This run uses the ASAP7 PDK with modified .lib files. The gates' delay, capacitance and power values were changed, so the results differ from those of the original ASAP7. The other PDK files (.lef, .gds, wire RC) are unchanged.

### config.mk
export PLATFORM = asap7
export DESIGN_NAME = neo_pixel_receiver
export DESIGN_NICKNAME = d
export VERILOG_FILES = /design/src/rtl/neo_pixel_receiver.sv
export SDC_FILE = /design/constraint.sdc
export NUM_CORES = 1
export LEC_CHECK = 0
export BUFFER_PORTS_ARGS = -buffer_cell BUFx4_ASAP7_75t_R
export CELL_PAD_IN_SITES_DETAIL_PLACEMENT = 1
export CELL_PAD_IN_SITES_GLOBAL_PLACEMENT = 1
export CORE_MARGIN = 0.5
export CORE_UTILIZATION = 40
export CORNER = TC
export CTS_BUF_LIST = BUFx8_ASAP7_75t_R
export CTS_CLUSTER_SIZE = 12
export DETAILED_ROUTE_END_ITERATION = 8
export PLACE_DENSITY_LB_ADDON = 0.2
export SKIP_LAST_GASP = 1
export SYNTH_ARGS = -nofsm -noshare
export SYNTH_HDL_FRONTEND = slang
export SYNTH_SLANG_ARGS = --single-unit
export TC_NLDM_LIB_FILES = /design/modified/asap7sc7p5t_AO_RVT_TT_nldm_211120.lib /design/modified/asap7sc7p5t_INVBUF_RVT_TT_nldm_220122.lib /design/modified/asap7sc7p5t_OA_RVT_TT_nldm_211120.lib /design/modified/asap7sc7p5t_SIMPLE_RVT_TT_nldm_211120.lib /design/modified/asap7sc7p5t_SEQ_RVT_TT_nldm_220123.lib
### constraint.sdc
# times in ps, capacitances in fF
create_clock -name clock -period 1220 [get_ports clock]
set_input_delay 244 -clock clock [delete_from_list [all_inputs] [get_ports clock]]
set_output_delay 244 -clock clock [all_outputs]
set_load 2 [all_outputs]
### src/rtl/neo_pixel_receiver.sv
// rtl/neo_pixel_receiver.sv - NeoPixel serial stream decoder with staged/committed GRB frame store
module neo_pixel_receiver #(
  parameter int NUM_PIXELS   = 5,
  parameter int BIT_THRESH   = 27,
  parameter int MIN_HIGH     = 8,
  parameter int MAX_HIGH     = 56,
  parameter int LATCH_CYCLES = 2500
) (
  input  logic        clock,
  input  logic        reset,
  input  logic        neo_data,
  input  logic [2:0]  rd_pixel_index,
  input  logic [1:0]  rd_color_index,
  output logic [7:0]  rd_color_level,
  output logic [23:0] pixel_word,
  output logic        pixel_valid,
  output logic        frame_done,
  output logic [3:0]  frame_pixels,
  output logic        bit_error,
  output logic        busy
);

  typedef enum logic [1:0] {SYNC, IDLE, HIGH, LOW} state_t;

  localparam logic [3:0]  NUM_P  = 4'(NUM_PIXELS);
  localparam logic [5:0]  THRESH = 6'(BIT_THRESH);
  localparam logic [5:0]  MIN_H  = 6'(MIN_HIGH);
  localparam logic [5:0]  MAX_H  = 6'(MAX_HIGH);
  localparam logic [11:0] LATCH  = 12'(LATCH_CYCLES);

  logic        s1, s2, s3;
  logic        rise, fall;
  state_t      state, state_next;
  logic [5:0]  high_cnt;
  logic [11:0] low_cnt;
  logic [4:0]  bit_cnt;
  logic [3:0]  word_cnt;
  logic [23:0] shreg;
  logic [23:0] staging   [0:7];
  logic [23:0] committed [0:7];
  logic [23:0] new_word;
  logic [23:0] rd_word;

  logic latch_hit, too_long, glitch, bit_accept, word_done, low_latch, bit_value;

  assign rise     = s2 & ~s3;
  assign fall     = ~s2 & s3;
  assign new_word = {shreg[22:0], bit_value};
  assign busy     = (state == HIGH) || (state == LOW);

  // Bring the line into the clock domain and keep one extra stage for edge detection
  always_ff @(posedge clock or posedge reset) begin
    if (reset) begin
      s1 <= 1'b0;
      s2 <= 1'b0;
      s3 <= 1'b0;
    end else begin
      s1 <= neo_data;
      s2 <= s1;
      s3 <= s2;
    end
  end

  // State register
  always_ff @(posedge clock or posedge reset) begin
    if (reset) state <= SYNC;
    else       state <= state_next;
  end

  // Next-state decode; in LOW the latch takes priority over a coincident rise
  always_comb begin
    state_next = state;
    case (state)
      SYNC: if (!s2 && latch_hit) state_next = IDLE;
      IDLE: if (rise) state_next = HIGH;
      HIGH: begin
        if (too_long || glitch) state_next = SYNC;
        else if (bit_accept)    state_next = LOW;
      end
      LOW: begin
        if (low_latch) state_next = IDLE;
        else if (rise) state_next = HIGH;
      end
      default: state_next = SYNC;
    endcase
  end

  // Per-state control strobes steering the datapath
  always_comb begin
    latch_hit  = (low_cnt == LATCH);
    bit_value  = (high_cnt >= THRESH);
    too_long   = 1'b0;
    glitch     = 1'b0;
    bit_accept = 1'b0;
    word_done  = 1'b0;
    low_latch  = 1'b0;
    case (state)
      HIGH: begin
        too_long   = (high_cnt > MAX_H);
        glitch     = !too_long && fall && (high_cnt < MIN_H);
        bit_accept = !too_long && fall && (high_cnt >= MIN_H);
        word_done  = bit_accept && (bit_cnt == 5'd23);
      end
      LOW:     low_latch = latch_hit;
      default: ;
    endcase
  end

  // Counters, shift register, staging/committed arrays and registered pulse outputs
  always_ff @(posedge clock or posedge reset) begin
    if (reset) begin
      high_cnt     <= '0;
      low_cnt      <= '0;
      bit_cnt      <= '0;
      word_cnt     <= '0;
      shreg        <= '0;
      pixel_word   <= '0;
      pixel_valid  <= 1'b0;
      frame_done   <= 1'b0;
      frame_pixels <= '0;
      bit_error    <= 1'b0;
      for (int i = 0; i < 8; i++) begin
        staging[i]   <= '0;
        committed[i] <= '0;
      end
    end else begin
      pixel_valid <= 1'b0;
      frame_done  <= 1'b0;
      bit_error   <= 1'b0;
      case (state)
        SYNC: begin
          // Nothing gathered before alignment is trustworthy
          word_cnt <= '0;
          bit_cnt  <= '0;
          if (s2 || latch_hit) low_cnt <= '0;
          else                 low_cnt <= low_cnt + 12'd1;
        end
        IDLE: begin
          if (rise) high_cnt <= 6'd1;
        end
        HIGH: begin
          if (too_long) begin
            bit_error <= 1'b1;
            word_cnt  <= '0;
            bit_cnt   <= '0;
            low_cnt   <= '0;
          end else if (glitch) begin
            bit_error <= 1'b1;
            low_cnt   <= '0;
          end else if (bit_accept) begin
            shreg   <= new_word;
            low_cnt <= 12'd1;
            if (word_done) begin
              bit_cnt     <= '0;
              pixel_word  <= new_word;
              pixel_valid <= 1'b1;
              // Words beyond the array size are reported but not stored
              if (word_cnt < NUM_P) begin
                staging[word_cnt[2:0]] <= new_word;
                word_cnt               <= word_cnt + 4'd1;
              end
            end else begin
              bit_cnt <= bit_cnt + 5'd1;
            end
          end else if (high_cnt != 6'd63) begin
            high_cnt <= high_cnt + 6'd1;
          end
        end
        LOW: begin
          if (low_latch) begin
            if (bit_cnt != 5'd0) begin
              bit_error <= 1'b1;
            end else if (word_cnt != 4'd0) begin
              for (int i = 0; i < 8; i++) begin
                if (4'(i) < word_cnt) committed[i] <= staging[i];
              end
              frame_pixels <= word_cnt;
              frame_done   <= 1'b1;
            end
            word_cnt <= '0;
            bit_cnt  <= '0;
            low_cnt  <= '0;
          end else if (rise) begin
            high_cnt <= 6'd1;
          end else begin
            low_cnt <= low_cnt + 12'd1;
          end
        end
        default: ;
      endcase
    end
  end

  // Read port over the committed frame only; unstored slots and the reserved colour read 0
  always_comb begin
    rd_word        = committed[rd_pixel_index];
    rd_color_level = '0;
    if ({1'b0, rd_pixel_index} < NUM_P) begin
      case (rd_color_index)
        2'b00:   rd_color_level = rd_word[15:8];
        2'b01:   rd_color_level = rd_word[7:0];
        2'b10:   rd_color_level = rd_word[23:16];
        default: rd_color_level = '0;
      endcase
    end
  end

endmodule

### asap7_excerpts/config.mk
# From asap7/config.mk (excerpt)
# The design's config.mk overrides what is set with ?=.
export DONT_USE_CELLS          = *x1p*_ASAP7* *xp*_ASAP7*
export DONT_USE_CELLS          += SDF* ICG*
export MIN_ROUTING_LAYER       ?= M2
export MIN_CLK_ROUTING_LAYER   ?= M4
export MAX_ROUTING_LAYER       ?= M7
### asap7_excerpts/tech.lef
# From asap7/lef/asap7_tech_1x_201209.lef (excerpt)
LAYER M1
  TYPE ROUTING ;
  DIRECTION VERTICAL ;
  PITCH 0.036 ;
  WIDTH 0.018 ;
END M1
LAYER M2
  TYPE ROUTING ;
  DIRECTION HORIZONTAL ;
  WIDTH 0.018 ;
  PITCH 0.045 0.036 ;
END M2
LAYER M3
  TYPE ROUTING ;
  DIRECTION VERTICAL ;
  PITCH 0.036 ;
  WIDTH 0.018 ;
END M3
LAYER M4
  TYPE ROUTING ;
  DIRECTION HORIZONTAL ;
  PITCH 0.048 ;
  WIDTH 0.024 ;
END M4
LAYER M5
  TYPE ROUTING ;
  DIRECTION VERTICAL ;
  PITCH 0.048 ;
  WIDTH 0.024 ;
END M5
LAYER M6
  TYPE ROUTING ;
  DIRECTION HORIZONTAL ;
  PITCH 0.064 ;
  WIDTH 0.032 ;
END M6
LAYER M7
  TYPE ROUTING ;
  DIRECTION VERTICAL ;
  PITCH 0.064 ;
  WIDTH 0.032 ;
  TYPE ROUTING ;
  DIRECTION VERTICAL ;
END M7
# From asap7/lef/asap7sc7p5t_28_R_1x_220121a.lef (excerpt)
SITE asap7sc7p5t
  CLASS CORE ;
  SIZE 0.054 BY 0.270 ;
END asap7sc7p5t
### asap7_excerpts/setRC.tcl
# From asap7/setRC.tcl (excerpt)
# kohm/um and fF/um, for estimates until the routed wires are extracted.
set_layer_rc -layer M2 -resistance 4.62311E-02 -capacitance 1.84542E-01
set_layer_rc -layer M3 -resistance 3.63251E-02 -capacitance 1.53955E-01
set_layer_rc -layer M4 -resistance 2.03083E-02 -capacitance 1.89434E-01
set_layer_rc -layer M5 -resistance 1.93005E-02 -capacitance 1.71593E-01
set_layer_rc -layer M6 -resistance 1.18619E-02 -capacitance 1.76146E-01
set_layer_rc -layer M7 -resistance 1.25311E-02 -capacitance 1.47030E-01
set_wire_rc -signal -resistance 3.23151E-02 -capacitance 1.73323E-01
set_wire_rc -clock -resistance 5.13971E-02 -capacitance 1.44549E-01
### asap7_excerpts/modified/cells.lib
/* modified .lib (not the original values) */
/* Excerpt of the modified library that the flow read. Cells: for some kinds of gate, the type with
   the most instances after synthesis of run 1. Some cells of the worst setup path after synthesis
   of run 1 are included. Delay tables are given for some arcs of that path, cut to the rows and
   columns near its slews and loads. Further tables are examples, with their first few index points
   only. All files have the units and conditions of the first. Everything else is left out. */
/* /design/modified/asap7sc7p5t_AO_RVT_TT_nldm_211120.lib (modified) */
library (asap7sc7p5t_AO_RVT_TT_nldm_211120) {
  delay_model : table_lookup;
  capacitive_load_unit (1,ff);
  leakage_power_unit : "1pW";
  time_unit : "1ps";
  voltage_unit : "1V";
  input_threshold_pct_fall : 50;
  input_threshold_pct_rise : 50;
  nom_voltage : 0.7;
  output_threshold_pct_fall : 50;
  output_threshold_pct_rise : 50;
  slew_lower_threshold_pct_fall : 10;
  slew_lower_threshold_pct_rise : 10;
  slew_upper_threshold_pct_fall : 90;
  slew_upper_threshold_pct_rise : 90;
  lu_table_template (delay_template_7x7_x1) {
    variable_1 : input_net_transition;
    variable_2 : total_output_net_capacitance;
  }
  power_lut_template (power_template_7x7_x1) {
    variable_1 : input_transition_time;
    variable_2 : total_output_net_capacitance;
  }
  cell (AOI21x1_ASAP7_75t_R) {
    area : 0.11664;
    leakage_power () {
      value : 162.508;
    }
    pin (Y) {
      direction : output;
      function : "(!A1 * !B) + (!A2 * !B)";
      timing () {
        related_pin : "A1";
        timing_sense : negative_unate;
        timing_type : combinational;
        cell_rise (delay_template_7x7_x1) {
          index_1 ("5, 10, 20");
          index_2 ("0.36, 0.72");
          values ( \
            "9.45759, 11.2263", \
            "10.9012, 12.6531", \
            "13.0551, 15.1641" \
          );
        }
      }
      internal_power () {
        related_pin : "B";
        when : "(!A1 * !A2)";
        rise_power (power_template_7x7_x1) {
          index_1 ("5, 10");
          index_2 ("0.36, 0.72");
          values ( \
            "0.223218, 0.226692", \
            "0.218163, 0.222482" \
          );
        }
      }
    }
    pin (A1) {
      direction : input;
      capacitance : 1.13477;
    }
    pin (A2) {
      direction : input;
      capacitance : 0.982555;
    }
    pin (B) {
      direction : input;
      capacitance : 1.15706;
    }
  }
}
/* /design/modified/asap7sc7p5t_INVBUF_RVT_TT_nldm_220122.lib (modified) */
library (asap7sc7p5t_INVBUF_RVT_TT_nldm_211120) {
  lu_table_template (delay_template_7x7_x1) {
    variable_1 : input_net_transition;
    variable_2 : total_output_net_capacitance;
  }
  cell (BUFx2_ASAP7_75t_R) {
    area : 0.0729;
    leakage_power () {
      value : 141.883;
    }
    pin (Y) {
      direction : output;
      function : "A";
      timing () {
        related_pin : "A";
        timing_sense : positive_unate;
        timing_type : combinational;
        cell_fall (delay_template_7x7_x1) {
          index_1 ("5, 10, 20, 40");
          index_2 ("1.44, 2.88, 5.76, 11.52");
          values ( \
            "16.9915, 19.7963, 24.6381, 33.542", \
            "18.542, 21.3667, 26.2091, 35.1135", \
            "21.9276, 24.6736, 29.4543, 38.4525", \
            "27.8496, 30.7479, 35.6092, 44.5495" \
          );
        }
      }
    }
    pin (A) {
      direction : input;
      capacitance : 0.45948;
    }
  }
  cell (INVx1_ASAP7_75t_R) {
    area : 0.04374;
    leakage_power () {
      value : 59.8558;
    }
    pin (Y) {
      direction : output;
      function : "!A";
      timing () {
        related_pin : "A";
        timing_sense : negative_unate;
        timing_type : combinational;
        cell_rise (delay_template_7x7_x1) {
          index_1 ("5, 10, 20");
          index_2 ("0.72, 1.44");
          values ( \
            "8.49579, 12.1047", \
            "10.7002, 14.2876", \
            "14.2596, 18.7804" \
          );
        }
      }
    }
    pin (A) {
      direction : input;
      capacitance : 0.551736;
    }
  }
}
/* /design/modified/asap7sc7p5t_OA_RVT_TT_nldm_211120.lib (modified) */
library (asap7sc7p5t_OA_RVT_TT_nldm_211120) {
  lu_table_template (delay_template_7x7_x1) {
    variable_1 : input_net_transition;
    variable_2 : total_output_net_capacitance;
  }
  cell (OA211x2_ASAP7_75t_R) {
    area : 0.11664;
    leakage_power () {
      value : 188.551;
    }
    pin (Y) {
      direction : output;
      function : "(A1 * B * C) + (A2 * B * C)";
      timing () {
        related_pin : "A2";
        timing_sense : positive_unate;
        timing_type : combinational;
        cell_fall (delay_template_7x7_x1) {
          index_1 ("20, 40");
          index_2 ("1.44, 2.88");
          values ( \
            "54.4061, 60.4165", \
            "64.5301, 70.466" \
          );
        }
      }
    }
    pin (A1) {
      direction : input;
      capacitance : 0.522258;
    }
    pin (A2) {
      direction : input;
      capacitance : 0.553092;
    }
    pin (B) {
      direction : input;
      capacitance : 0.421379;
    }
    pin (C) {
      direction : input;
      capacitance : 0.432766;
    }
  }
}
/* /design/modified/asap7sc7p5t_SIMPLE_RVT_TT_nldm_211120.lib (modified) */
library (asap7sc7p5t_SIMPLE_RVT_TT_nldm_211120) {
  lu_table_template (delay_template_7x7_x1) {
    variable_1 : input_net_transition;
    variable_2 : total_output_net_capacitance;
  }
  power_lut_template (power_template_7x7_x1) {
    variable_1 : input_transition_time;
    variable_2 : total_output_net_capacitance;
  }
  cell (AND2x2_ASAP7_75t_R) {
    area : 0.08748;
    leakage_power () {
      value : 175.25;
    }
    pin (Y) {
      direction : output;
      function : "(A * B)";
      internal_power () {
        related_pin : "B";
        rise_power (power_template_7x7_x1) {
          index_1 ("5, 10");
          index_2 ("1.44, 2.88, 5.76");
          values ( \
            "0.141829, 0.148249, 0.154824", \
            "0.139089, 0.14544, 0.152165" \
          );
        }
      }
    }
    pin (A) {
      direction : input;
      capacitance : 0.521992;
    }
    pin (B) {
      direction : input;
      capacitance : 0.568428;
    }
  }
  cell (AND3x1_ASAP7_75t_R) {
    area : 0.08748;
    pin (Y) {
      direction : output;
      function : "(A * B * C)";
      timing () {
        related_pin : "C";
        timing_sense : positive_unate;
        timing_type : combinational;
        cell_fall (delay_template_7x7_x1) {
          index_1 ("10, 20");
          index_2 ("0.72, 1.44");
          values ( \
            "25.7603, 29.8245", \
            "30.9431, 34.9953" \
          );
        }
      }
    }
    pin (A) {
      direction : input;
      capacitance : 0.636935;
    }
    pin (B) {
      direction : input;
      capacitance : 0.597256;
    }
    pin (C) {
      direction : input;
      capacitance : 0.596473;
    }
  }
  cell (NAND2x1_ASAP7_75t_R) {
    area : 0.08748;
    leakage_power () {
      value : 167.873;
    }
    pin (Y) {
      direction : output;
      function : "(!A) + (!B)";
      timing () {
        related_pin : "A";
        timing_sense : negative_unate;
        timing_type : combinational;
        cell_rise (delay_template_7x7_x1) {
          index_1 ("5, 10");
          index_2 ("0.72, 1.44, 2.88");
          values ( \
            "12.4525, 16.0096, 22.9474", \
            "14.511, 18.1848, 25.0994" \
          );
        }
      }
    }
    pin (A) {
      direction : input;
      capacitance : 0.712932;
    }
    pin (B) {
      direction : input;
      capacitance : 0.713038;
    }
  }
  cell (NOR2x1_ASAP7_75t_R) {
    area : 0.08748;
    leakage_power () {
      value : 116.529;
    }
    pin (Y) {
      direction : output;
      function : "(!A * !B)";
      timing () {
        related_pin : "A";
        timing_sense : negative_unate;
        timing_type : combinational;
        cell_rise (delay_template_7x7_x1) {
          index_1 ("5, 10, 20");
          index_2 ("0.72, 1.44, 2.88");
          values ( \
            "11.2054, 14.5927, 21.2658", \
            "13.0207, 16.4348, 23.1426", \
            "15.903, 19.702, 26.4458" \
          );
        }
      }
    }
    pin (A) {
      direction : input;
      capacitance : 0.951292;
    }
    pin (B) {
      direction : input;
      capacitance : 0.966321;
    }
  }
  cell (OR3x1_ASAP7_75t_R) {
    area : 0.08748;
    leakage_power () {
      value : 99.7744;
    }
    pin (Y) {
      direction : output;
      function : "(A) + (B) + (C)";
      timing () {
        related_pin : "B";
        timing_sense : positive_unate;
        timing_type : combinational;
        cell_fall (delay_template_7x7_x1) {
          index_1 ("10, 20");
          index_2 ("0.72, 1.44");
          values ( \
            "42.5702, 47.9127", \
            "46.1395, 51.4843" \
          );
        }
      }
      timing () {
        related_pin : "C";
        timing_sense : positive_unate;
        timing_type : combinational;
        cell_fall (delay_template_7x7_x1) {
          index_1 ("5, 10, 20");
          index_2 ("0.72, 1.44");
          values ( \
            "41.6613, 46.9882", \
            "43.3203, 48.6795", \
            "46.4321, 51.7839" \
          );
        }
      }
    }
    pin (A) {
      direction : input;
      capacitance : 0.419971;
    }
    pin (B) {
      direction : input;
      capacitance : 0.392674;
    }
    pin (C) {
      direction : input;
      capacitance : 0.392877;
    }
  }
  cell (TIEHIx1_ASAP7_75t_R) {
    area : 0.04374;
    leakage_power () {
      value : 1.04343;
    }
    pin (H) {
      direction : output;
      function : "1";
    }
  }
}
/* /design/modified/asap7sc7p5t_SEQ_RVT_TT_nldm_220123.lib (modified) */
library (asap7sc7p5t_SEQ_RVT_TT_nldm_220123) {
  lu_table_template (delay_template_7x7) {
    variable_1 : input_net_transition;
    variable_2 : total_output_net_capacitance;
  }
  power_lut_template (passive_power_template_7x1) {
    variable_1 : input_transition_time;
  }
  cell (DFFASRHQNx1_ASAP7_75t_R) {
    area : 0.37908;
    leakage_power () {
      value : 401.091;
    }
    pin (QN) {
      direction : output;
      function : "IQN";
      timing () {
        related_pin : "CLK";
        timing_sense : non_unate;
        timing_type : rising_edge;
        cell_rise (delay_template_7x7) {
          index_1 ("5, 10, 20");
          index_2 ("0.72, 1.44, 2.88");
          values ( \
            "56.9275, 62.6846, 72.1518", \
            "58.8419, 64.5971, 74.0707", \
            "62.5664, 68.3408, 77.8042" \
          );
        }
      }
    }
    pin (CLK) {
      direction : input;
      capacitance : 0.333287;
      internal_power () {
        when : "(!D * !RESETN * !SETN * !QN)";
        rise_power (passive_power_template_7x1) {
          index_1 ("5, 10, 20");
          values ( \
            "0.19759, 0.19544, 0.191829" \
          );
        }
      }
    }
    pin (D) {
      direction : input;
      capacitance : 0.404409;
    }
    pin (RESETN) {
      direction : input;
      capacitance : 0.532649;
    }
    pin (SETN) {
      direction : input;
      capacitance : 0.777204;
    }
    ff (IQN,IQNN) {
      clear : "!SETN";
      clocked_on : "CLK";
      next_state : "!D";
      preset : "!RESETN";
    }
  }
}
The following results are with the modified .lib, not the original.
-- Word-level counts from Yosys, hierarchy flattened
Index checks and enable logic that the tools add are counted.
- word-level logic and storage cells: 176
- output and inout port bits: 40
- bits in registers: 470
- input port bits: 8
- reduce and logical (&&, ||, !) cells: 34
- magnitude comparators: 17
- eq/ne operators: 22
- multiplexer cells: 60
- $add $sub $neg: 4
- bitwise logic cells: 9
- operators by type and width (operator ; number):
    bitwise mux 192 bit ; 1
    binary-select mux 24 bit (select 3 bit) ; 1
    demux 24 bit (select 3 bit) ; 1
    two-way mux 12 bit ; 6
    two-way mux 24 bit ; 3
    AND reduction 5 bit ; 9
    two-way mux 6 bit ; 6
    one-hot mux 12 bit (3 select lines) ; 1
    two-way mux 5 bit ; 5
    two-way mux 4 bit ; 6
    one-hot mux 8 bit (3 select lines) ; 1
    two-way mux 1 bit ; 18
    one-hot mux 6 bit (3 select lines) ; 1
    AND reduction 6 bit ; 3
    less-than comparator 3 x 4 -> 1 bit, first input constant ; 4
    one-hot mux 5 bit (3 select lines) ; 1
    adder 12 x 1 -> 12 bit, second input constant ; 1
    == test 12 bit, second input constant ; 1
    inequality test 2 bit, second input constant ; 6
    inequality test 3 bit, second input constant ; 4
    one-hot mux 4 bit (3 select lines) ; 1
    AND reduction 4 bit ; 3
    two-way mux 2 bit ; 5
    greater-or-equal comparator 4 bit, second input constant ; 2
    34 further kinds ; 56

-- Logic depth before layout (Yosys ltp)
Gate-level depths: netlist of run 1.
- depth after elaboration: 11
- depth in mapped cells: 9
- gate-level depth less buffers: 5

-- Worst setup path before layout of run 1
No wires, ideal clock.
- path kind: input port to output port
- start point: input port rd_pixel_index[1]
- end point: output port rd_color_level[1]
- data arrival time: 508.8 ps
- setup slack: 467.2 ps
- cell stages on the path: 8
- buffers on the path: 4
- required time: 976.0 ps
- path through: BUFx2 > BUFx2 > BUFx2 > OA211x2 > OR3x1 > AND3x1 > OR3x1 > BUFx2
- cells in the longest elaborated chain, start to end: 6
- elaborated cells on any way between the ends: 7
- classes of those cells: order compare (1); mux (5); bitwise (1)
- ends and longest elaborated chain (what ; RTL line ; RTL):
    from (decl) ; 12 ; input logic [2:0] rd_pixel_index,
    NOT 3 -> 4 bit (implied by the code) ; 196 ; rd_word = committed[rd_pixel_index];
    binary-select mux 24 bit (select 3 bit) ; 196 ;
    two-way mux 24 bit (implied by the code) (2 in a row) ; 196 ;
    one-hot mux 8 bit (3 select lines) ; 199 ; case (rd_color_index)
    two-way mux 8 bit * ; 198 ; if ({1'b0, rd_pixel_index} < NUM_P) begin
    to (decl) ; 14 ; output logic [7:0] rd_color_level,
Every way passes the cells marked *; elsewhere a longest branch is shown, timed or not. The select of a mux whose other input is x is not followed.

-- Final worst setup path of run 1
- start point: input port rd_pixel_index[0]
- end point: output port rd_color_level[5]
The elaborated chain is that of the path after synthesis.

-- Cells and area after synthesis of run 1, for the excerpt's cell types
- cells by type (library cell ; number ; area (µm²)):
    DFFASRHQNx1 ; 326 ; 123.580
    AOI21x1 ; 256 ; 29.860
    AND2x2 ; 238 ; 20.820
    INVx1 ; 123 ; 5.380
    NAND2x1 ; 113 ; 9.885
    BUFx2 ; 93 ; 6.780
    OA211x2 ; 70 ; 8.165
    OR3x1 ; 48 ; 4.199
    AND3x1 ; 43 ; 3.762
    NOR2x1 ; 20 ; 1.750
    TIEHIx1 ; 1 ; 0.044
    other types (32) ; 233 ; 25.850
    all cells ; 1564 ; 240.074

-- Cell delays on the worst setup path before layout of run 1
No wires, ideal clock.
- path kind: input port to output port
- input arrival: 244.0 ps
- arcs (library cell ; arc ; edge in and out ; slew at the input (ps) ; load (fF) ; arc delay (ps)):
    BUFx2 ; A to Y ; fall to fall ; 0.0 ; 3.68 ; 19.6
    BUFx2 ; A to Y ; fall to fall ; 15.6 ; 6.62 ; 29.4
    BUFx2 ; A to Y ; fall to fall ; 24.4 ; 5.53 ; 30.4
    OA211x2 ; A2 to Y ; fall to fall ; 21.3 ; 0.39 ; 50.7
    OR3x1 ; B to Y ; fall to fall ; 18.2 ; 0.58 ; 44.5
    AND3x1 ; C to Y ; fall to fall ; 16.5 ; 0.39 ; 27.3
    OR3x1 ; C to Y ; fall to fall ; 10.8 ; 0.46 ; 41.6
    BUFx2 ; A to Y ; fall to fall ; 15.2 ; 2.00 ; 21.4
- data arrival time: 508.8 ps
- required time: 976.0 ps
- setup slack: 467.2 ps

The following results are with the modified .lib, not the original.
==> key figures, run 1 <==
Outcome
  – Status: complete, no violations

GRT
  – First-pass GRT wire length: around 8700 µm
  – Total congestion overflow: 0
  – Largest net degree at the start of global routing: roughly 120
  – GR peak layer: M2
  – M2 usage: 27.3%
  – Vias in the first global route: roughly 14000
  – Total Routing Usage GR: between 10% and 20%
  – M4 global-route usage: 1.95%
  – GR Util M3: roughly 22%

Layout
  – Nets: 1871
  – Area Overhead vs Synth: 10.5%
  – Share of layout cells above drive strength 1: around 28%
  – Area of the multi-input gates: 99.2 µm²
  – FILL cells: ~3600
  – Post-route design area: about 270 µm²
  – Ant diodes: 0
  – Reg area: roughly 120 µm²

Detailed routing
  – Wire per inst: 2.78 µm
  – ANT nets after route: 0
  – Routed WL: between 5000 and 6000 µm
  – Vias: about 16000
  – TritonRoute pass-1 iters: 4
  – DRT iter0 DRCs: roughly 400
  – # DRC: 0
  – Vias/cell: about 7.6

Clock network
  – Clock sink total: about 330
  – CTS Buf Count: between 40 and 50
  – Clock Path Buffers: 3
  – Post_cts resized: 0
  – Clock tree from TritonCTS: built
  – # Post-CTS Setup Buffers: 0
  – Hold buffers post-CTS: 0
  – Root buf cell: BUFx8
  – Clock transition at path regs: approximately 11 ps
  – CTS H-Tree Depth: 2
  – Clock latency on the worst-skew pair: between 70 and 80 ps

Placed design
  – DP HPWL: 3640 µm
  – Placed cell area: approximately 250 µm²
  – Port Buffers: 47
  – Gp weighted congestion: 0.560

Hold path
  – Hold Path Cell Cnt: 1
  – Hold Path Class: reg2reg

Power
  – Leakage: roughly 250 nW
  – Peak VDD IR: approximately 540 µV
  – Power Dens Cells: approximately 1400 nW/µm²

Yosys
  – Synth top area cells: DFFASRHQNx1 (51%), AOI21x1 (12%), AND2x2 (8.7%), NAND2x1 (4.1%), OA211x2 (3.4%)
  – Distinct cells, synth: 43
  – Top_reg_cell synth: DFFASRHQNx1
  – Synth Instances: 1564
  – Yosys top cell area share: between 50% and 60%
  – Synth Register Bits: between 300 and 400
  – Mean Syn Cell Area: roughly 0.15 µm²
  – Synth cell count leaders: DFFASRHQNx1 (326), AOI21x1 (256), AND2x2 (238)
  – Sequential area share after synthesis: just over 50%
  – Async S/R FF share, synth: 100%
  – Yosys warns: 1
  – Post-Syn Area: approximately 240 µm²
  – Top-count cell post-synth: DFFASRHQNx1
  – Area leader, netlist: DFFASRHQNx1

Worst setup path
  – Critical Path RT: a little under 1000 ps
  – Worst Setup End Kind: output pin
  – WP buf/inv: 3
  – Setup Crit Path Kind: in2out
  – Critical Path Slowest Stage Cell: OA211x2
  – Startpoint class of the critical path: input pin
  – Crit-path max FO: 26
  – Cell Chain, Critical Path: BUFx4 -> INVx1 -> OA211x2 -> OR3x1 -> AND3x1 -> OR3x1 -> BUFx4
  – R2R setup slack: slightly below 600 ps
  – R2R depth: 5
  – Critical path's top delay family: buffers and inverters
  – Crit path DAT: 654 ps
  – CP max stage delay: between 100 and 150 ps
  – Critical path depth: 7

Die
  – Core area: approximately 600 µm²
  – DIE HEIGHT: approximately 25 µm
  – I/O pins: 48
  – Die Area: roughly 650 µm²
  – Starting Density: about two fifths
  – DIE WIDTH: 25.5 µm
  – Rows: 90

STA
  – Endpoints failing hold: 0
  – Final setup vio count: 0
  – Post-route minimum period: about 900 ps
  – Worst-Margin Slew: 288 ps
  – Final worst path period share: between 70% and 80%
  – Slew headroom: approximately a tenth
  – RSZ-0062 raised after global routing: false
  – Clock skew: 5.02 ps
  – Max-slew violations: 0
  – Max Clk Rate: 1.11 GHz
  – Post-route setup TNS: 0 ps

Run
  – Total of max-cap violations: 0
[through the flow]
step | cells | utilization (%) | hold slack (ps) | setup WS, ps | power, mW
after global routing | 2070 | 44.7 | 52.4 | 304 | 0.398
after global placement | 1998 | 43.0 | 52.6 | 322 | 0.154
after floorplan | 1889 | - | 52.2 | 181 | 0.150
after CTS | 2070 | 44.7 | 51.2 | 319 | 0.383
after detailed placement | 1998 | 43.0 | 53.1 | 320 | 0.154
final | 2070 | 44.7 | 50.9 | 322 | 0.380
[routing by layer]
layer | vias up | wire length (µm)
M1 | 5460 | -
M2 | 9534 | 2410
M3 | 706 | 2860
M4 | 98 | 377
M5 | 0 | 109
M6 | 0 | 0
M7 | - | 0
[worst paths after layout]
check / from / to
worst max-delay path: rd_pixel_index[0] / rd_color_level[5]
worst min-delay path: s1 / s2
max in group asynchronous: reset / staging[183]
min in group asynchronous: reset / pixel_valid
worst min register to register: s1 / s2
worst max register to register: state[1] / shreg[0]
[layout make-up]
type                       count  share of cell area (%)
inverter                     124                    2.07
clock inverter                18                   0.379
tie                          326                    5.38
timing repair buffer          71                    2.64
tap                          180                    1.98
sequential                   326                    46.6
multi-input combinational    971                    37.4
clock buffer                  54                    3.56
[power breakdown]
group / internal, mW / total (mW) / switching, mW
combinational: 0.00566 / 0.0236 / 0.0178
sequential: 0.127 / 0.128 / 0.000761
clock: 0.131 / 0.229 / 0.0981
[registers in the layout, indices dropped and copies added, names as in the netlist]
signal        count
pixel_word       24
s2                1
bit_cnt           5
high_cnt          6
frame_done        1
s1                1
s3                1
word_cnt          4
low_cnt          12
committed       120
shreg            23
pixel_valid       1
bit_error         1
frame_pixels      4
staging         120
state             2
[cells by family after synthesis]
kind of cell           share of synthesized area [%]
AND/OR/NAND/NOR                                 20.4
AO/OA/AOI/OAI                                   20.9
flip-flops                                      51.5
buffers and inverters                           7.18
other                                         0.0182
[cells in the final DEF, fill, tap and decap left out, types with 3 or more instances in the layout]
cell type | synthesis | final
INVx3 | 0 | 3
AOI211x1 | 5 | 5
INVx1 | 123 | 130
INVx2 | 1 | 7
AND2x4 | 3 | 3
AOI21x1 | 256 | 256
AND5x1 | 6 | 6
NOR2x1 | 20 | 20
AND4x1 | 10 | 10
OA21x2 | 59 | 59
TIEHIx1 | 1 | 326
AND3x1 | 43 | 43
BUFx8 | 0 | 54
BUFx4 | 0 | 47
OAI22x1 | 4 | 4
NAND3x1 | 3 | 3
OR2x2 | 16 | 16
DFFASRHQNx1 | 326 | 326
OR5x1 | 12 | 12
OA211x2 | 70 | 70
OR4x1 | 16 | 16
BUFx3 | 40 | 22
AND2x2 | 238 | 238
OR3x1 | 48 | 48
NAND2x1 | 113 | 113
OAI21x1 | 13 | 13
AO21x1 | 16 | 16
No activity file was read; power rests on OpenSTA's default activity.
==> run 2, diff against run 1 <==
--- a/config.mk
+++ b/config.mk
@@ -5,6 +5,7 @@
 export SDC_FILE = /design/constraint.sdc
 export NUM_CORES = 1
 export LEC_CHECK = 0
+export ABC_AREA = 1
 export BUFFER_PORTS_ARGS = -buffer_cell BUFx4_ASAP7_75t_R
 export CELL_PAD_IN_SITES_DETAIL_PLACEMENT = 1
 export CELL_PAD_IN_SITES_GLOBAL_PLACEMENT = 1
==> constraint.sdc (replaced) <==
# times in ps, capacitances in fF
create_clock -name clock -period 910 [get_ports clock]
set_input_delay 182 -clock clock [delete_from_list [all_inputs] [get_ports clock]]
set_output_delay 182 -clock clock [all_outputs]
set_load 2 [all_outputs]
The following results are with the modified .lib, not the original.
==> key figures, run 2 <==
Outcome
  – Status: complete, no violations

Placed design
  – Place WS: around 200 ps
  – DP HPWL: 3980 µm
  – Port Buffers: 47
  – Gp weighted congestion: about 0.57
  – Placed insts: roughly 2400
  – Placed cell area: between 200 and 300 µm²

Detailed routing
  – DRT iter0 DRCs: around 430
  – Vias: 16900
  – TritonRoute pass-1 iters: 4
  – Wire per inst: ~2.5 µm
  – # DRC: 0
  – Routed WL: 6200 µm
  – Vias/cell: around 7
  – ANT nets after route: 0

Worst setup path
  – Crit path DAT: 538 ps
  – Setup Crit Path Kind: in2out
  – Startpoint class of the critical path: input pin
  – Worst Setup End Kind: output pin
  – R2R Path End: committed[106]
  – Crit-path max FO: just under 50
  – R2R setup slack: ~270 ps
  – Critical Path RT: 728 ps
  – R2r startpoint: word_cnt[2]
  – R2R depth: 9

Layout
  – Commonest non-fill, non-tap cell in the layout: NAND2x1
  – Top Registers: committed: 120 flops, staging: 120 flops, pixel_word: 24 flops
  – Nets: approximately 2200
  – Fin cells: ~2500
  – Post-route design area: 290 µm²
  – Most frequent cells in the layout: NAND2x1 (487), DFFASRHQNx1 (326), TIEHIx1 (326), AO21x1 (294), INVx1 (255)
  – Area of the multi-input gates: between 100 and 150 µm²
  – Reg area: 124 µm²
  – Final core utilization: around 45%
  – Area Overhead vs Synth: 12.2%
  – FILL cells: a little over 4000
  – Ant diodes: 0
  – Share of layout cells above drive strength 1: under 10%

Yosys
  – Yosys top cell area share: a little under half
  – Post-Syn Area: 259 µm²
  – Top_reg_cell synth: DFFASRHQNx1
  – Synth Instances: around 1900
  – Mean Syn Cell Area: about 0.14 µm²
  – Synth cell count leaders: NAND2x1 (487), DFFASRHQNx1 (326), AO21x1 (294)
  – Area leader, netlist: DFFASRHQNx1
  – Top-count cell post-synth: NAND2x1
  – Async S/R FF share, synth: 100%
  – Synth Register Bits: about 330
  – Yosys warns: 1
  – Distinct cells, synth: 29
  – Synth top area cells: DFFASRHQNx1 (48%), NAND2x1 (16%), AO21x1 (9.9%), NAND3x1 (7.5%), NOR2x1 (5.8%)
  – Sequential area share after synthesis: between 40 and 50%

STA
  – Max-slew violations: 0
  – Endpoints failing hold: 0
  – Final worst path period share: roughly four fifths
  – RSZ-0062 raised after global routing: false
  – Post-route setup TNS: 0 ps
  – Final setup vio count: 0
  – Slew headroom: between 10% and 20%
  – WHS: roughly 53 ps
  – Worst-Margin Slew: approximately 270 ps
  – Post-route minimum period: between 700 and 800 ps
  – Clock skew: ~5.2 ps
  – Max Clk Rate: ~1.4 GHz
  – Final worst slack: between 150 and 200 ps

Clock network
  – Clock Path Buffers: 3
  – CTS Buf Count: 43
  – Clock tree from TritonCTS: built
  – CTS H-Tree Depth: 2
  – Post_cts resized: 0
  – Root buf cell: BUFx8
  – Clock sink total: roughly 330
  – Clock transition at path regs: approximately 11 ps
  – Hold buffers post-CTS: 0
  – Clock latency on the worst-skew pair: between 70 and 80 ps
  – # Post-CTS Setup Buffers: 0

Hold path
  – Hold Path Class: reg2reg
  – Hold Path Cell Cnt: 1
  – Worst Hold Path EP: s2
  – Min-delay src: s1

Power
  – Internal power: between 0.3 and 0.4 mW
  – Leakage: 274 nW
  – Peak VDD IR: 671 µV
  – Clk pwr share: between 60% and 70%
  – Switching share of total power: a little over 30%
  – Tot Pwr: 0.515 mW
  – Sw Pwr: between 0.15 and 0.2 mW
  – Gate power share: roughly 6.8%
  – Sequential power share: about 33%
  – Power Dens Cells: ~1800 nW/µm²

Run
  – Total of max-cap violations: 0

Die
  – Core area: 644 µm²
  – Starting Density: between 40% and 50%
  – Die Area: ~700 µm²
  – DIE HEIGHT: 26.4 µm
  – I/O pins: 48
  – Rows: between 90 and 100
  – DIE WIDTH: roughly 26 µm

GRT
  – Total Routing Usage GR: 10.7%
  – Largest net degree at the start of global routing: 158
  – Total congestion overflow: 0
  – First-pass GRT wire length: 9330 µm
  – Vias in the first global route: 15700
## run 2: changes by cell type in the layout (fill, tap and decap cells not counted), sizes merged, moves of 12 or more
cell	change
INV	+130
AO21	+278
NOR2	+153
OR4	-15
NAND2	+373
AND3	-40
XOR2	+12
NAND3	+119
OA21	-47
OA211	-70
AOI21	-223
OR3	-37
AND2	-238
OR5	-12
## run 2: power by group through the flow
stage,Combinational [mW],Clock (mW),Sequential [mW]
2_1_floorplan,0.0278,0,0.174
3_3_place_gp,0.0342,0,0.175
3_5_place_dp,0.0344,0,0.175
4_1_cts,0.0344,0.314,0.171
5_1_grt,0.0381,0.330,0.171
6_report,0.0351,0.309,0.171
## run 2: per-layer routing
metal | track usage (%) | share of wire, % | wire length, µm
M2 | 27.8 | 43 | 2650
M3 | 21.2 | 48 | 2990
M4 | 1.88 | 6.9 | 425
M5 | 1.93 | 2.1 | 133
M6 | 0 | 0 | 0
M7 | 0 | 0 | 0
## run 2: cells by family after synthesis
group | count (synthesis) | synth area share, %
buffers and inverters | 350 | 7.11
xor gates and xnor gates | 12 | 0.743
other | 1 | 0.0169
DFF | 326 | 47.7
AOI/OAI and AO/OA | 367 | 13.2
and+or+nand+nor | 814 | 31.2
## run 2: how the worst max path moves through the flow
stage	startpoint	end	depth (start not counted)
2_1_floorplan	rd_pixel_index[1]	rd_color_level[0]	8
3_3_place_gp	rd_pixel_index[0]	rd_color_level[7]	8
3_5_place_dp	rd_pixel_index[0]	rd_color_level[7]	8
4_1_cts	rd_pixel_index[0]	rd_color_level[7]	8
5_1_grt	rd_pixel_index[0]	rd_color_level[1]	8
6_report	rd_pixel_index[0]	rd_color_level[7]	8
## run 2: cell type report
type                       count  area share, %
sequential                   326           42.6
inverter                     251           3.86
tap                          236           2.37
tie                          326           4.91
clock inverter                21          0.387
timing repair buffer          68           2.43
clock buffer                  54           3.25
multi-input combinational   1193           40.2
## run 2: critical path: stages
cell	delay [ps]
BUFx4	47
INVx2	21
NAND2x1	112
NOR2x1	37
OA21x2	50
AOI22x1	21
NAND2x1	18
BUFx4	27
==> run 3, diff against run 2 <==
==> constraint.sdc (replaced) <==
# times in ps, capacitances in fF
create_clock -name clock -period 670 [get_ports clock]
set_input_delay 134 -clock clock [delete_from_list [all_inputs] [get_ports clock]]
set_output_delay 134 -clock clock [all_outputs]
set_load 2 [all_outputs]
The following results are with the modified .lib, not the original.
==> key figures, run 3 (synthesized netlist as in run 2, its figures left out) <==
Die
  – Starting Density: between 40% and 50%
  – DIE HEIGHT: about 26 µm
  – I/O pins: between 40 and 50
  – Core area: between 600 and 700 µm²
  – Rows: 94
  – Die Area: 699 µm²
  – DIE WIDTH: around 26 µm

Clock network
  – # Post-CTS Setup Buffers: 0
  – Clock transition at path regs: between 10 and 15 ps
  – Clock sink total: 326
  – Clock latency on the worst-skew pair: between 70 and 80 ps
  – Root buf cell: BUFx8
  – CTS H-Tree Depth: 2
  – Clock Path Buffers: 3
  – Clock tree from TritonCTS: built
  – Hold buffers post-CTS: 0
  – CTS Buf Count: 43
  – Post_cts resized: 0

STA
  – Clock skew: between 5 and 6 ps
  – Max Clk Rate: between 1.5 and 2 GHz
  – Post-route minimum period: roughly 580 ps
  – Final setup vio count: 0
  – Max-slew violations: 0
  – RSZ-0062 raised after global routing: false
  – Final worst path period share: between 80% and 90%
  – Slew headroom: roughly 22%
  – Post-route setup TNS: 0 ps
  – WHS: around 55 ps
  – Final worst slack: 92.7 ps
  – Worst-Margin Slew: about 250 ps
  – Endpoints failing hold: 0

Layout
  – Nets: approximately 2200
  – Most frequent cells in the layout: NAND2x1 (487), DFFASRHQNx1 (326), TIEHIx1 (326), AO21x1 (294), INVx1 (254)
  – Ant diodes: 0
  – Area Overhead vs Synth: 12.5%
  – Reg area: about 120 µm²
  – Area of the multi-input gates: around 120 µm²
  – Share of layout cells above drive strength 1: between 8 and 9%
  – Commonest non-fill, non-tap cell in the layout: NAND2x1
  – FILL cells: between 4000 and 5000
  – Top Registers: committed: 120 flops, staging: 120 flops, pixel_word: 24 flops

Worst setup path
  – R2r startpoint: word_cnt[2]
  – R2R depth: 10
  – Setup Crit Path Kind: in2out
  – Critical path destination: rd_color_level[0]
  – Crit-path max FO: 28
  – R2R Path End: committed[100]
  – Crit path DAT: between 400 and 500 ps
  – R2R setup slack: ~150 ps
  – Startpoint class of the critical path: input pin
  – Worst Setup End Kind: output pin
  – Critical Path RT: 536 ps
  – Crit path launch: rd_pixel_index[0]

Hold path
  – Hold Path Class: reg2reg

Detailed routing
  – DRT iter0 DRCs: 355
  – Vias/cell: slightly below 7
  – WL M2: 2580 µm
  – M4 wire length: roughly 430 µm
  – # DRC: 0
  – ANT nets after route: 0
  – Highest metal used: M5
  – Vias: around 17000
  – TritonRoute pass-1 iters: 4
  – Routed WL: ~6000 µm
  – Wire per inst: about 2.5 µm
  – M3 WL post-DR: between 2000 and 3000 µm

GRT
  – Largest net degree at the start of global routing: 119
  – First-pass GRT wire length: about 9000 µm
  – Total Routing Usage GR: a little over a tenth
  – Total congestion overflow: 0
  – Vias in the first global route: roughly 16000

Placed design
  – Port Buffers: between 40 and 50
  – DP HPWL: between 3000 and 4000 µm
  – Place WS: ~100 ps
  – Gp weighted congestion: 0.561

Power
  – Peak VDD IR: ~1000 µV
  – Power Dens Cells: 2420 nW/µm²
  – Leakage: around 280 nW

Outcome
  – Status: complete, no violations

Run
  – Total of max-cap violations: 0
## run 3: worst min-delay path by stage
stage | start | endpoint | slack, ps | cells after the start
after floorplan | s1 | s2 | 52 | 1
after global placement | s1 | s2 | 53 | 1
after detailed placement | s1 | s2 | 55 | 1
after CTS | s1 | s2 | 55 | 1
after global routing | neo_data | s1 | 56 | 1
final | s1 | s2 | 55 | 1
## run 3: area by class of cell
class	instances	share of cell area, %
Tie cell	326	4.89
Inverter	251	3.85
Clock buffer	55	3.30
Clock inverter	21	0.380
Timing Repair Buffer	79	2.69
Tap cell	236	2.36
Multi-Input combinational cell	1193	40.1
Sequential cell	326	42.4
## run 3: worst max-delay path, cell delays in order
cell and delay, ps:
BUFx4 32, INVx2 22, BUFx3 35, NAND2x1 16, BUFx3 35, OR3x1 60
AOI21x1 21, AOI21x1 16, NAND2x1 23, BUFx4 28
## run 3: report_power, final
part           internal, mW  leakage [nW]  switching (mW)
Combinational        0.0109           198          0.0371
Clock                 0.242          14.7           0.181
Sequential            0.231          63.6        0.000722
Total                 0.485           276           0.219
## run 3: stage by stage
stage / area (µm²) / std cells / utilization, % / power (mW)
finish: 291 / 2487 / 45.2 / 0.704
global route: 291 / 2487 / 45.2 / 0.735
CTS: 291 / 2487 / 45.2 / 0.709
detailed placement: 281 / 2411 / 43.6 / 0.285
global placement: 281 / 2411 / 43.6 / 0.284
floorplan: 273 / 2195 / - / 0.275
## run 3: routing by layer
layer	up-vias	GRT usage (%)
M1	6177	-
M2	9947	27.1
M3	785	21.5
M4	103	1.84
M5	0	1.58
M6	0	0
M7	-	0
